**config.mk**
```make
export PLATFORM = asap7
export DESIGN_NAME = kernel_run_ctrl
export DESIGN_NICKNAME = d
export VERILOG_FILES = /design/src/rtl/kernel_run_ctrl.sv
export SDC_FILE = /design/constraint.sdc
export NUM_CORES = 1
export LEC_CHECK = 0
export BUFFER_PORTS_ARGS = -buffer_cell BUFx2_ASAP7_75t_R
export CAP_MARGIN = 25
export CORE_MARGIN = 1.5
export CORE_UTILIZATION = 30
export CORNER = TC
export CTS_CLUSTER_SIZE = 12
export DETAILED_ROUTE_END_ITERATION = 10
export PLACE_DENSITY = 0.54
export SYNTH_ARGS = -nofsm -noshare
export SYNTH_HDL_FRONTEND = slang
export SYNTH_SLANG_ARGS = --single-unit
export TNS_END_PERCENT = 10
```
**constraint.sdc**
```tcl
# times in ps, capacitances in fF
create_clock -name ap_clk -period 255 [get_ports ap_clk]
set_input_delay 25.5 -clock ap_clk [delete_from_list [all_inputs] [get_ports ap_clk]]
set_output_delay 25.5 -clock ap_clk [all_outputs]
set_load 10 [all_outputs]
```
**src/rtl/kernel_run_ctrl.sv**
```systemverilog
// Run sequencer: drives ap_ctrl_hs for NUM_RUNS kernel executions, folds output-stream
// writes into a 32-bit signature per run and shifts it out as 8 nibbles on the board pins.
module kernel_run_ctrl #(
  parameter int NUM_RUNS   = 2,
  parameter int CNT_W      = 6,
  parameter int DATA_W     = 32,
  parameter int GAP_CYCLES = 16
) (
  input  logic              ap_clk,
  input  logic              ap_rst_n,
  input  logic              enable,
  output logic              k_ap_start,
  input  logic              k_ap_ready,
  input  logic              k_ap_done,
  input  logic              d_out_write,
  input  logic [DATA_W-1:0] d_out_din,
  output logic              probe_out,
  output logic [3:0]        data_out,
  output logic              data_valid,
  output logic [CNT_W-1:0]  run_cnt,
  output logic              busy,
  output logic              all_done
);

  localparam int GW = (GAP_CYCLES > 1) ? $clog2(GAP_CYCLES) : 1;

  typedef enum logic [2:0] {IDLE, START, WAIT_DONE, REPORT, GAP, FINISH} state_t;

  typedef struct packed {
    logic       vld;
    logic [3:0] nib;
  } rpt_t;

  state_t            state;
  rpt_t              rpt;
  logic [DATA_W-1:0] sig, sig_nx, shreg;
  logic [2:0]        rpt_cnt;
  logic [GW-1:0]     gap_cnt;
  logic              run_st, done_acc;

  assign data_out   = rpt.nib;
  assign data_valid = rpt.vld;

  assign run_st   = (state == START) || (state == WAIT_DONE);
  // done only counts once the kernel has taken the start (ready seen this cycle or earlier)
  assign done_acc = k_ap_done && (((state == START) && k_ap_ready) || (state == WAIT_DONE));

  always_comb begin
    sig_nx = sig;
    if (run_st && d_out_write)
      sig_nx = {sig[DATA_W-2:0], sig[DATA_W-1]} ^ d_out_din;
  end

  always_ff @(posedge ap_clk or negedge ap_rst_n) begin
    if (!ap_rst_n) begin
      state      <= IDLE;
      k_ap_start <= 1'b0;
      probe_out  <= 1'b0;
      rpt        <= '0;
      run_cnt    <= '0;
      busy       <= 1'b0;
      all_done   <= 1'b0;
      sig        <= '0;
      shreg      <= '0;
      rpt_cnt    <= '0;
      gap_cnt    <= '0;
    end else begin
      sig <= sig_nx;
      case (state)
        IDLE: if (enable) begin
          state      <= START;
          k_ap_start <= 1'b1;
          busy       <= 1'b1;
          run_cnt    <= '0;
          sig        <= '0;
        end
        START, WAIT_DONE: begin
          if (done_acc) begin
            state      <= REPORT;
            k_ap_start <= 1'b0;
            probe_out  <= ~probe_out;
            if (run_cnt != '1) run_cnt <= run_cnt + CNT_W'(1);
            rpt        <= '{vld: 1'b1, nib: sig_nx[DATA_W-1 -: 4]};
            shreg      <= {sig_nx[DATA_W-5:0], 4'h0};
            rpt_cnt    <= '0;
          end else if ((state == START) && k_ap_ready) begin
            state      <= WAIT_DONE;
            k_ap_start <= 1'b0;
          end
        end
        REPORT: begin
          rpt_cnt <= rpt_cnt + 3'd1;
          if (rpt_cnt == 3'd7) begin
            state   <= GAP;
            rpt     <= '0;
            gap_cnt <= '0;
          end else begin
            rpt   <= '{vld: 1'b1, nib: shreg[DATA_W-1 -: 4]};
            shreg <= {shreg[DATA_W-5:0], 4'h0};
          end
        end
        GAP: begin
          if (gap_cnt == GW'(GAP_CYCLES - 1)) begin
            if (run_cnt == CNT_W'(NUM_RUNS)) begin
              state    <= FINISH;
              busy     <= 1'b0;
              all_done <= 1'b1;
            end else if (enable) begin
              state      <= START;
              k_ap_start <= 1'b1;
              sig        <= '0;
            end else begin
              state <= IDLE;
              busy  <= 1'b0;
            end
          end else begin
            gap_cnt <= gap_cnt + GW'(1);
          end
        end
        FINISH: if (!enable) begin
          state    <= IDLE;
          all_done <= 1'b0;
        end
        default: state <= IDLE;
      endcase
    end
  end

endmodule

```
==> results of run 1 <==
==> cells in the final DEF, fill, tap and decap left out, types with 2 or more instances in the layout <==
master and count:
OAI22x1 4, XNOR2x2 6, BUFx3 61, DFFASRHQNx1 85
NOR2x1 6, OA211x2 29, OR3x1 31, BUFx2 63
TIEHIx1 85, NAND2x1 13, AND3x1 15, AOI221x1 4
BUFx4 9, AND2x4 2, BUFx4f 3, OAI21x1 29
INVx1 23, NOR2x2 5, XOR2x2 29, NAND2x2 2
AO21x1 67, AOI21x1 26, BUFx6f 31, AND2x2 11
INVx2 2, OR2x2 28, NOR3x1 4, OR4x1 4
NAND3x1 2, OA21x2 15, INVx3 2, INVx4 3
==> per-stage QoR <==
stage               setup TNS, ps  hold slack [ps]  total power [uW]   util  instances
global placement             -544             48.5              2560  0.364        785
global route                -1303           0.0866              3020  0.383        826
CTS                          -667           0.0208              2900  0.378        816
finish                       -711             1.86              2910  0.383        826
floorplan                    -848             4.34              2210      -        570
detailed placement           -650             47.9              2570  0.364        785
==> area by class of cell <==
type | instances | area, um2 | share of cell area
Sequential cell | 85 | 32.2 | 0.341
Tie cell | 85 | 3.72 | 0.0394
Tap cell | 116 | 3.38 | 0.0358
Clock buffer | 10 | 0.991 | 0.0105
Clock inverter | 5 | 0.452 | 0.00478
Multi-Input combinational cell | 341 | 37.5 | 0.397
Timing Repair Buffer | 158 | 15.0 | 0.159
Inverter | 26 | 1.20 | 0.0127
==> worst max-delay path, delay by kind of cell, from the launching register on <==
family / cells / cell delay (ps)
DFF: 1 / 70
and+or+nand+nor: 1 / 26
buffers and inverters: 1 / 31
xor gates and xnor gates: 1 / 55
AOI/OAI and AO/OA: 3 / 70
==> metal layers <==
metal,track usage,share of wire,up-vias
M1,-,-,2049
M2,0.143,0.41,3150
M3,0.121,0.50,256
M4,0.0207,0.072,29
M5,0.0117,0.019,0
M6,0,0,0
M7,0,0,-
==> what timing repair did <==
item	in CTS	in global routing
hold buffers	4	8
resized for setup	26	9
setup buffers	6	1
endpoints found under the hold margin	36	8
pin swaps	28	14
setup endpoints to repair	71	84
gates cloned	6	1
==> power by group <==
group	switching, uW	internal [uW]	leakage [uW]
Sequential	121	617	0.0141
Clock	145	77.7	0.00168
Combinational	937	1010	0.0547
Total	1200	1700	0.0704
==> flip-flops by register name, summed over array words and instances (netlist names) <==
signal      cells
sig            32
rpt_cnt         3
all_done        1
data_out        4
shreg          28
gap_cnt         4
run_cnt         6
state           3
data_valid      1
probe_out       1
busy            1
k_ap_start      1
==> worst paths after layout <==
check	startpoint	end	slack [ps]	depth (start not counted)
max reg2reg	state[0]$_DFFE_PN0P_	shreg[8]$_DFFE_PN0P_	-19	6
max in group asynchronous	ap_rst_n	gap_cnt[2]$_DFFE_PN0P_	173	4
min in group asynchronous	ap_rst_n	shreg[25]$_DFFE_PN0P_	4	4
min	d_out_din[15]	sig[15]$_DFF_PN0_	2	4
min reg2reg	data_valid$_DFFE_PN0P_	data_valid$_DFFE_PN0P_	56	1
max	state[0]$_DFFE_PN0P_	shreg[8]$_DFFE_PN0P_	-19	6
==> logic make-up (layout without fill, tap and decap cells) <==
kind of cell	Yosys count	count (layout)	synth area share
AO/OA/AOI/OAI	178	178	0.257
other	1	85	0.000585
XOR/XNOR	35	35	0.0751
buffers and inverters	59	199	0.0688
AND/OR/NAND/NOR	128	128	0.168
flip-flops	85	85	0.431
==> results.tsv, run 1 <==
stage	metric	value	unit
status	status	finished, violations left	
status	failing checks	setup timing	
setup_path	worst path required time	304	ps
detailed_routing	routed wire length on M4	125	um
global_route	first-pass GRT wire length	2730	um
setup_path	Crit Path Max Fanout	13	
global_route	number of global-route vias before repair	5252	
run	maxcap violations	0	
sta	fmax	3.65	GHz
detailed_routing	1st-pass router iterations	3	
die	die width	18.8	um
clock_tree	clk root buf	BUFx4	
finish	n_diodes	0	
sta	Tcrit/Tclk final	1.08	
finish	design area	94.5	um2
die	Rows	58	
pwr	P_leak	0.0704	uW
place	placed cell area	89.8	um2
sta	Fin. Hold Viols	0	
setup_path	Data arrival, critical path	323	ps
clock_tree	Sink Count	85	
logic_synthesis	synthesized area	74.8	um2
detailed_routing	M2 WL	705	um
detailed_routing	Vias	5484	
clock_tree	Clock transition at path regs	31	ps
place	PortBufs	52	
global_route	all-layer global routing usage	0.0608	
logic_synthesis	ys async rst share	1.00	
finish	share of cells above drive strength 1	0.435	
clock_tree	H-Tree Depth	3	
detailed_routing	post-route ant nets	0	
detailed_routing	# DRC	0	
die	io pins	53	
setup_path	Crit-path slowest cell	DFFASRHQNx1	
place	GP Congestion	0.546	
sta	Slew HR	0.485	
detailed_routing	Vias/cell	6.64	
sta	RSZ-0062 raised after global routing	yes	
sta	final setup violation count	71	
clock_tree	CTS tree	done	
setup_path	cells along the critical path	XOR2x2 > NAND2x2 > BUFx6f > OA211x2 > AO21x1 > OAI21x1	
logic_synthesis	cell type with the largest total area after synthesis	DFFASRHQNx1	
pwr	Power Dens Cells	30800	nW/um2
hold_path	Hold Path Class	in -> reg	
logic_synthesis	top cell type's share of synthesized area	0.431	
detailed_routing	WL/cell	2.09	um
logic_synthesis	synth cell count leaders	DFFASRHQNx1 (85), AO21x1 (67), OR3x1 (31)	
sta	fin worst setup slack	-19.3	ps
die	CORE AREA	247	um2
pwr	VDD IR-drop max	7100	uV
detailed_routing	initial DRC count	104	
die	Die Ht	18.8	um
logic_synthesis	post-synthesis sequential area ratio	0.431	
sta	Tmin final	274	ps
place	post-DP HPWL	1210	um
finish	nets	744	
clock_tree	Max clock buf depth	2	
global_route	final global-route overflow total	0	
logic_synthesis	FF+latch count, synth	85	
detailed_routing	Routed WL	1730	um
setup_path	CP Capture Type	flop	
place	post-place setup slack	-27.7	ps
global_route	pin count of the biggest net entering global routing	36	
logic_synthesis	dominant cells by area after synthesis	DFFASRHQNx1 (43%), AO21x1 (7.8%), XOR2x2 (6.2%)	
sta	Slew Limit Fails	0	
finish	Fillers	1170	
clock_tree	TritonCTS Buffers	9	
setup_path	CP max stage delay	70	ps
setup_path	Worst Setup Path Type	reg -> reg	
logic_synthesis	unique cell type count in the Yosys netlist	36	
die	Die ar.	353	um2
logic_synthesis	most common cell in the netlist	DFFASRHQNx1	
sta	slew at the pin with the worst max-slew slack	165	ps
setup_path	CP Launch Type	flop	
sta	Final Skew	5.57	ps
logic_synthesis	Ys Warns	1	
logic_synthesis	ys flop type	DFFASRHQNx1	
finish	Area Growth Syn to Fin	26.3	%
detailed_routing	M3 WL	863	um
logic_synthesis	syn avg cell area	0.154	um2
clock_tree	Clock Latency Late Sink	68	ps
logic_synthesis	Post-Synthesis Cells	486	
die	initial core utilization	0.303	
(Power assumes the default switching activity.)
==> run 2, diff against run 1 <==
==> constraint.sdc (replaced) <==
# times in ps, capacitances in fF
create_clock -name ap_clk -period 255 [get_ports ap_clk]
set_input_delay 51 -clock ap_clk [delete_from_list [all_inputs] [get_ports ap_clk]]
set_output_delay 51 -clock ap_clk [all_outputs]
set_load 10 [all_outputs]
==> results.tsv, run 2 (synthesis gave the netlist of run 1 again) <==
stage	metric	value	unit	change
status	status	finished, violations left		
status	failing checks	setup timing		
sta	fmax	3.67	GHz	+0.78%
finish	design area	93.0	um2	-1.6%
finish	Biggest register	sig		
pwr	Power Dens Cells	30700	nW/um2	-0.32%
detailed_routing	1st-pass router iterations	4		+1
sta	Slew Limit Fails	0		unchanged
die	io pins	53		unchanged
detailed_routing	initial DRC count	118		+13%
sta	Tmin final	272	ps	-2.13 ps
detailed_routing	Routed WL	1660	um	-3.6%
place	post-DP HPWL	1200	um	-0.49%
global_route	all-layer global routing usage	0.0587		-0.00212
finish	share of cells above drive strength 1	0.427		-0.00851
clock_tree	CTS tree	done		
die	initial core utilization	0.303		unchanged
finish	Final Core Density	0.377		-0.00602
place	GP Congestion	0.540		-1.0%
sta	Final Skew	4.54	ps	-1.04 ps
clock_tree	Sink Count	85		unchanged
sta	Slew HR	0.732		+0.246
finish	max FFs per register	32		unchanged
global_route	first-pass GRT wire length	2660	um	-2.5%
setup_path	worst path required time	304	ps	about the same
die	Die Ht	18.8	um	unchanged
die	die width	18.8	um	unchanged
hold_path	Hold Path Class	in -> async		
global_route	pin count of the biggest net entering global routing	51		+42%
run	maxcap violations	0		unchanged
finish	final std cells w/o fill	805		-2.5%
sta	fin worst setup slack	-17.2	ps	+2.13 ps
finish	Fillers	1166		-0.34%
detailed_routing	post-route ant nets	0		unchanged
sta	WHS	16.3	ps	+14.5 ps
finish	commonest non-fill, non-tap cells in the layout	DFFASRHQNx1 (85), TIEHIx1 (85), AO21x1 (66)		
die	Rows	58		unchanged
detailed_routing	Vias/cell	6.69		+0.78%
place	placed cell area	90.0	um2	+0.23%
finish	nets	723		-2.8%
clock_tree	clk root buf	BUFx4		
sta	Tcrit/Tclk final	1.07		-0.00837
die	CORE AREA	247	um2	unchanged
setup_path	Crit Path Max Fanout	19		+6
sta	Fin. Hold Viols	0		unchanged
finish	Top Registers	sig x32, shreg x28, run_cnt x6		
global_route	final global-route overflow total	0		unchanged
setup_path	Data arrival, critical path	321	ps	-2 ps
setup_path	worst reg2reg path depth	6		unchanged
finish	Area Growth Syn to Fin	24.4	%	
global_route	number of global-route vias before repair	5183		-1.3%
setup_path	reg2reg start	state[1]$_DFFE_PN0P_		
detailed_routing	# DRC	0		unchanged
sta	RSZ-0062 raised after global routing	yes		
clock_tree	Clock Latency Late Sink	66	ps	-2 ps
place	placed cells	786		+0.13%
pwr	VDD IR-drop max	7520	uV	+6.0%
place	PortBufs	52		unchanged
die	Die ar.	353	um2	unchanged
setup_path	Reg2Reg Setup Slack	-17	ps	+2 ps
setup_path	Setup crit start	state[1]$_DFFE_PN0P_		
sta	slew at the pin with the worst max-slew slack	85.9	ps	-78.9 ps
clock_tree	TritonCTS Buffers	9		unchanged
pwr	P_leak	0.0690	uW	-2.0%
finish	n_diodes	0		unchanged
detailed_routing	WL/cell	2.07	um	-1.1%
clock_tree	H-Tree Depth	3		unchanged
detailed_routing	Vias	5386		-1.8%
setup_path	CP Launch Type	flop		
setup_path	CP Capture Type	flop		
sta	Sum Neg Setup Slack	-587	ps	+125 ps
clock_tree	Clock transition at path regs	30	ps	about the same
setup_path	Worst Setup Path Type	reg -> reg		
clock_tree	Max clock buf depth	2		unchanged
sta	final setup violation count	67		-5.6%
[run 2: cell types whose count changed in the layout (fill, tap and decap cells not counted), moves of 2 or more]
cell    previous run  this run
BUFx2             63        47
BUFx6f            31        27
INVx1             23        19
BUFx4f             3         0
AND3x1            15        13
AND3x4             0         2
INVx4              3         5
[run 2: repair_timing]
action / CTS / global route
setup buffers: 2 / 0
endpoints found under the setup margin: 68 / 85
hold buffers: 2 / 0
resized for setup: 21 / 18
hold endpoints to repair: 13 / 0
pin swaps: 15 / 12
[run 2: worst max-delay path: stages, from the launching register on]
cell and delay (ps):
DFFASRHQNx1 74, XOR2x2 44, BUFx6f 31, AO21x1 29, OA211x2 37, AO21x1 25
OAI21x1 12
[run 2: power breakdown]
group	switching, uW	internal [uW]	total, uW	leakage (uW)
clock	147	86.6	234	0.00182
combinational	914	968	1880	0.0531
sequential	121	617	738	0.0141
[run 2: per-layer routing]
| layer | wire length [um] | global-route usage | share of wire | vias to the layer above |
|---|---|---|---|---|
| M6 | 0 | 0 | 0 | 0 |
| M4 | 123 | 0.0184 | 0.074 | 33 |
| M2 | 670 | 0.138 | 0.40 | 3076 |
| M5 | 37 | 0.0131 | 0.022 | 0 |
| M1 | - | - | - | 2008 |
| M7 | 0 | 0 | 0 | - |
| M3 | 832 | 0.118 | 0.50 | 269 |
[run 2: path summary, 6_finish.rpt]
check	to
worst max-delay path	shreg[18]$_DFFE_PN0P_
worst min-delay path	sig[25]$_DFF_PN0_
worst max register to register	shreg[18]$_DFFE_PN0P_
worst min register to register	data_valid$_DFFE_PN0P_
max in group asynchronous	k_ap_start$_DFFE_PN0P_
min in group ap_clk	sig[13]$_DFF_PN0_
[run 2: per-stage QoR]
stage	worst slack, ps	power, uW
floorplan	-22.5	2210
CTS	-18.8	2840
finish	-17.2	2850
global placement	-25.3	2560
detailed placement	-27.2	2580
global route	-26.9	2970
[run 2: final cells by class]
cell class                 count  area (um2)  area share
tap                          116        3.38      0.0364
clock inverter                 5       0.437     0.00470
tie                           85        3.72      0.0400
multi-input combinational    341        37.6       0.405
clock buffer                  10        1.09      0.0118
timing repair buffer         137        13.2       0.142
inverter                      26        1.33      0.0143
sequential                    85        32.2       0.347
==> run 3, diff against run 2 <==
- CORE_ASPECT_RATIO: unset -> 0.9
==> results.tsv, run 3 (synthesis gave the netlist of run 1 again) <==
stage	metric	value	unit	change
status	failing checks	setup timing		
global_route	all-layer global routing usage	0.0606		+0.00190
finish	Top Registers	sig x32, shreg x28, run_cnt x6		
sta	Slew HR	0.666		-0.0657
global_route	pin count of the biggest net entering global routing	72		+41%
pwr	P_leak	0.0768	uW	+11%
die	io pins	53		unchanged
global_route	final global-route overflow total	0		unchanged
sta	Slew Limit Fails	0		unchanged
sta	Sum Neg Setup Slack	-819	ps	-233 ps
setup_path	worst path required time	305	ps	about the same
sta	fin worst setup slack	-19.8	ps	-2.63 ps
place	post-DP HPWL	1190	um	-0.48%
place	post-place setup slack	-29.3	ps	-2.06 ps
place	placed cells	783		-0.38%
clock_tree	clk root buf	BUFx4		
setup_path	FF-to-FF End	shreg[24]$_DFFE_PN0P_		
setup_path	worst reg2reg path depth	7		+1
finish	final std cells w/o fill	829		+3.0%
finish	Biggest register	sig		
detailed_routing	Vias	5592		+3.8%
sta	Tcrit/Tclk final	1.08		+0.0103
setup_path	CP Launch Type	flop		
clock_tree	Max clock buf depth	2		unchanged
sta	RSZ-0062 raised after global routing	yes		
detailed_routing	Routed WL	1750	um	+5.2%
die	die width	19.6	um	+4.5%
detailed_routing	1st-pass router iterations	4		unchanged
status	status	finished, violations left		
detailed_routing	Vias/cell	6.75		+0.82%
setup_path	Data arrival, critical path	324	ps	+3 ps
clock_tree	CTS tree	done		
sta	Tmin final	275	ps	+2.63 ps
detailed_routing	# DRC	0		unchanged
finish	Area Growth Syn to Fin	30.5	%	
global_route	first-pass GRT wire length	2750	um	+3.2%
sta	Fin. Hold Viols	0		unchanged
pwr	Total Power	3100	uW	+8.5%
clock_tree	Clock Latency Late Sink	68	ps	about the same
finish	share of cells above drive strength 1	0.452		+0.0253
detailed_routing	WL/cell	2.11	um	+2.1%
finish	commonest non-fill, non-tap cells in the layout	DFFASRHQNx1 (85), TIEHIx1 (85), BUFx3 (71)		
sta	final setup violation count	77		+15%
finish	max FFs per register	32		unchanged
global_route	number of global-route vias before repair	5253		+1.4%
die	initial core utilization	0.304		+0.000915
run	maxcap violations	0		unchanged
setup_path	CP Capture Type	flop		
pwr	VDD IR-drop max	10100	uV	+34%
setup_path	Worst Setup Path Type	reg -> reg		
clock_tree	TritonCTS Buffers	9		unchanged
die	Die ar.	353	um2	about the same
setup_path	Reg2Reg Setup Slack	-20	ps	-3 ps
setup_path	reg2reg start	state[0]$_DFFE_PN0P_		
pwr	Power Dens Cells	31700	nW/um2	+3.4%
die	Rows	55		-5.2%
clock_tree	Clock transition at path regs	31	ps	about the same
finish	n_diodes	0		unchanged
finish	Final Core Density	0.396		+0.0198
clock_tree	H-Tree Depth	3		unchanged
setup_path	Crit Path Max Fanout	7		-12
die	CORE AREA	246	um2	-0.30%
hold_path	Hold Path Class	in -> async		
finish	nets	752		+4.0%
detailed_routing	initial DRC count	116		-1.7%
detailed_routing	post-route ant nets	0		unchanged
die	Die Ht	18.0	um	-4.3%
clock_tree	Sink Count	85		unchanged
sta	slew at the pin with the worst max-slew slack	107	ps	+21.0 ps
sta	fmax	3.64	GHz	-0.96%
place	PortBufs	52		unchanged
sta	Final Skew	4.93	ps	+0.397 ps
place	GP Congestion	0.538		-0.41%
-- run 3: cell count changes in the layout (fill, tap and decap cells not counted), sizes merged --
| cell | delta |
|---|---|
| CKINVDC | +2 |
| BUF | +27 |
| AND2 | +1 |
-- run 3: timing repair --
action                     in CTS  in global routing
pin swaps                      22                 23
cloned                          5                  1
hold buffers                    2                  0
setup endpoints to repair      84                 87
setup buffers                  18                  4
hold endpoints to repair       14                  0
gates resized for setup        38                 34
-- run 3: critical path, cell delays in order, from the launching register on --
cell and delay (ps):
DFFASRHQNx1 71, XOR2x2 41, BUFx6f 24, BUFx12f 18
AO21x1 24, OA211x2 36, AO21x1 26, OAI21x1 13
-- run 3: per-layer routing --
layer / part of all wire / GRT usage / wire length, um
M7: 0 / 0 / 0
M6: 0 / 0 / 0
M5: 0.018 / 0.0104 / 31
M4: 0.086 / 0.0222 / 151
M3: 0.49 / 0.119 / 853
M2: 0.41 / 0.144 / 714
-- run 3: worst max-delay path by stage --
stage,from,to,slack (ps)
after floorplan,run_cnt[1]$_DFFE_PN0P_,sig[10]$_DFF_PN0_,-22
after global placement,state[1]$_DFFE_PN0P_,run_cnt[3]$_DFFE_PN0P_,-25
after detailed placement,state[1]$_DFFE_PN0P_,run_cnt[3]$_DFFE_PN0P_,-29
after CTS,state[0]$_DFFE_PN0P_,shreg[15]$_DFFE_PN0P_,-19
after global routing,state[0]$_DFFE_PN0P_,shreg[23]$_DFFE_PN0P_,-27
final,state[0]$_DFFE_PN0P_,shreg[24]$_DFFE_PN0P_,-20
-- run 3: metrics by stage --
stage          instance area (um2)  hold slack [ps]
2_1_floorplan                 78.5             29.8
3_3_place_gp                  90.1             54.2
3_5_place_dp                  90.1             54.0
4_1_cts                       95.6             13.5
5_1_grt                       97.6             6.45
6_report                      97.6             10.2
-- run 3: area by class of cell --
type                            count  area (um2)
Clock buffer                        9       0.919
Tap cell                          110        3.21
Fill cell                        1159         149
Sequential cell                    85        32.2
Inverter                           26        1.28
Timing Repair Buffer              165        17.2
Clock inverter                      7        1.12
Multi-Input combinational cell    342        37.9
Tie cell                           85        3.72
-- run 3: report_power, final --
part           switching [uW]  total, uW  internal, uW
logic                     978       2120          1140
clock network             161        242          81.0
registers                 118        734           616
total                    1260       3100          1840
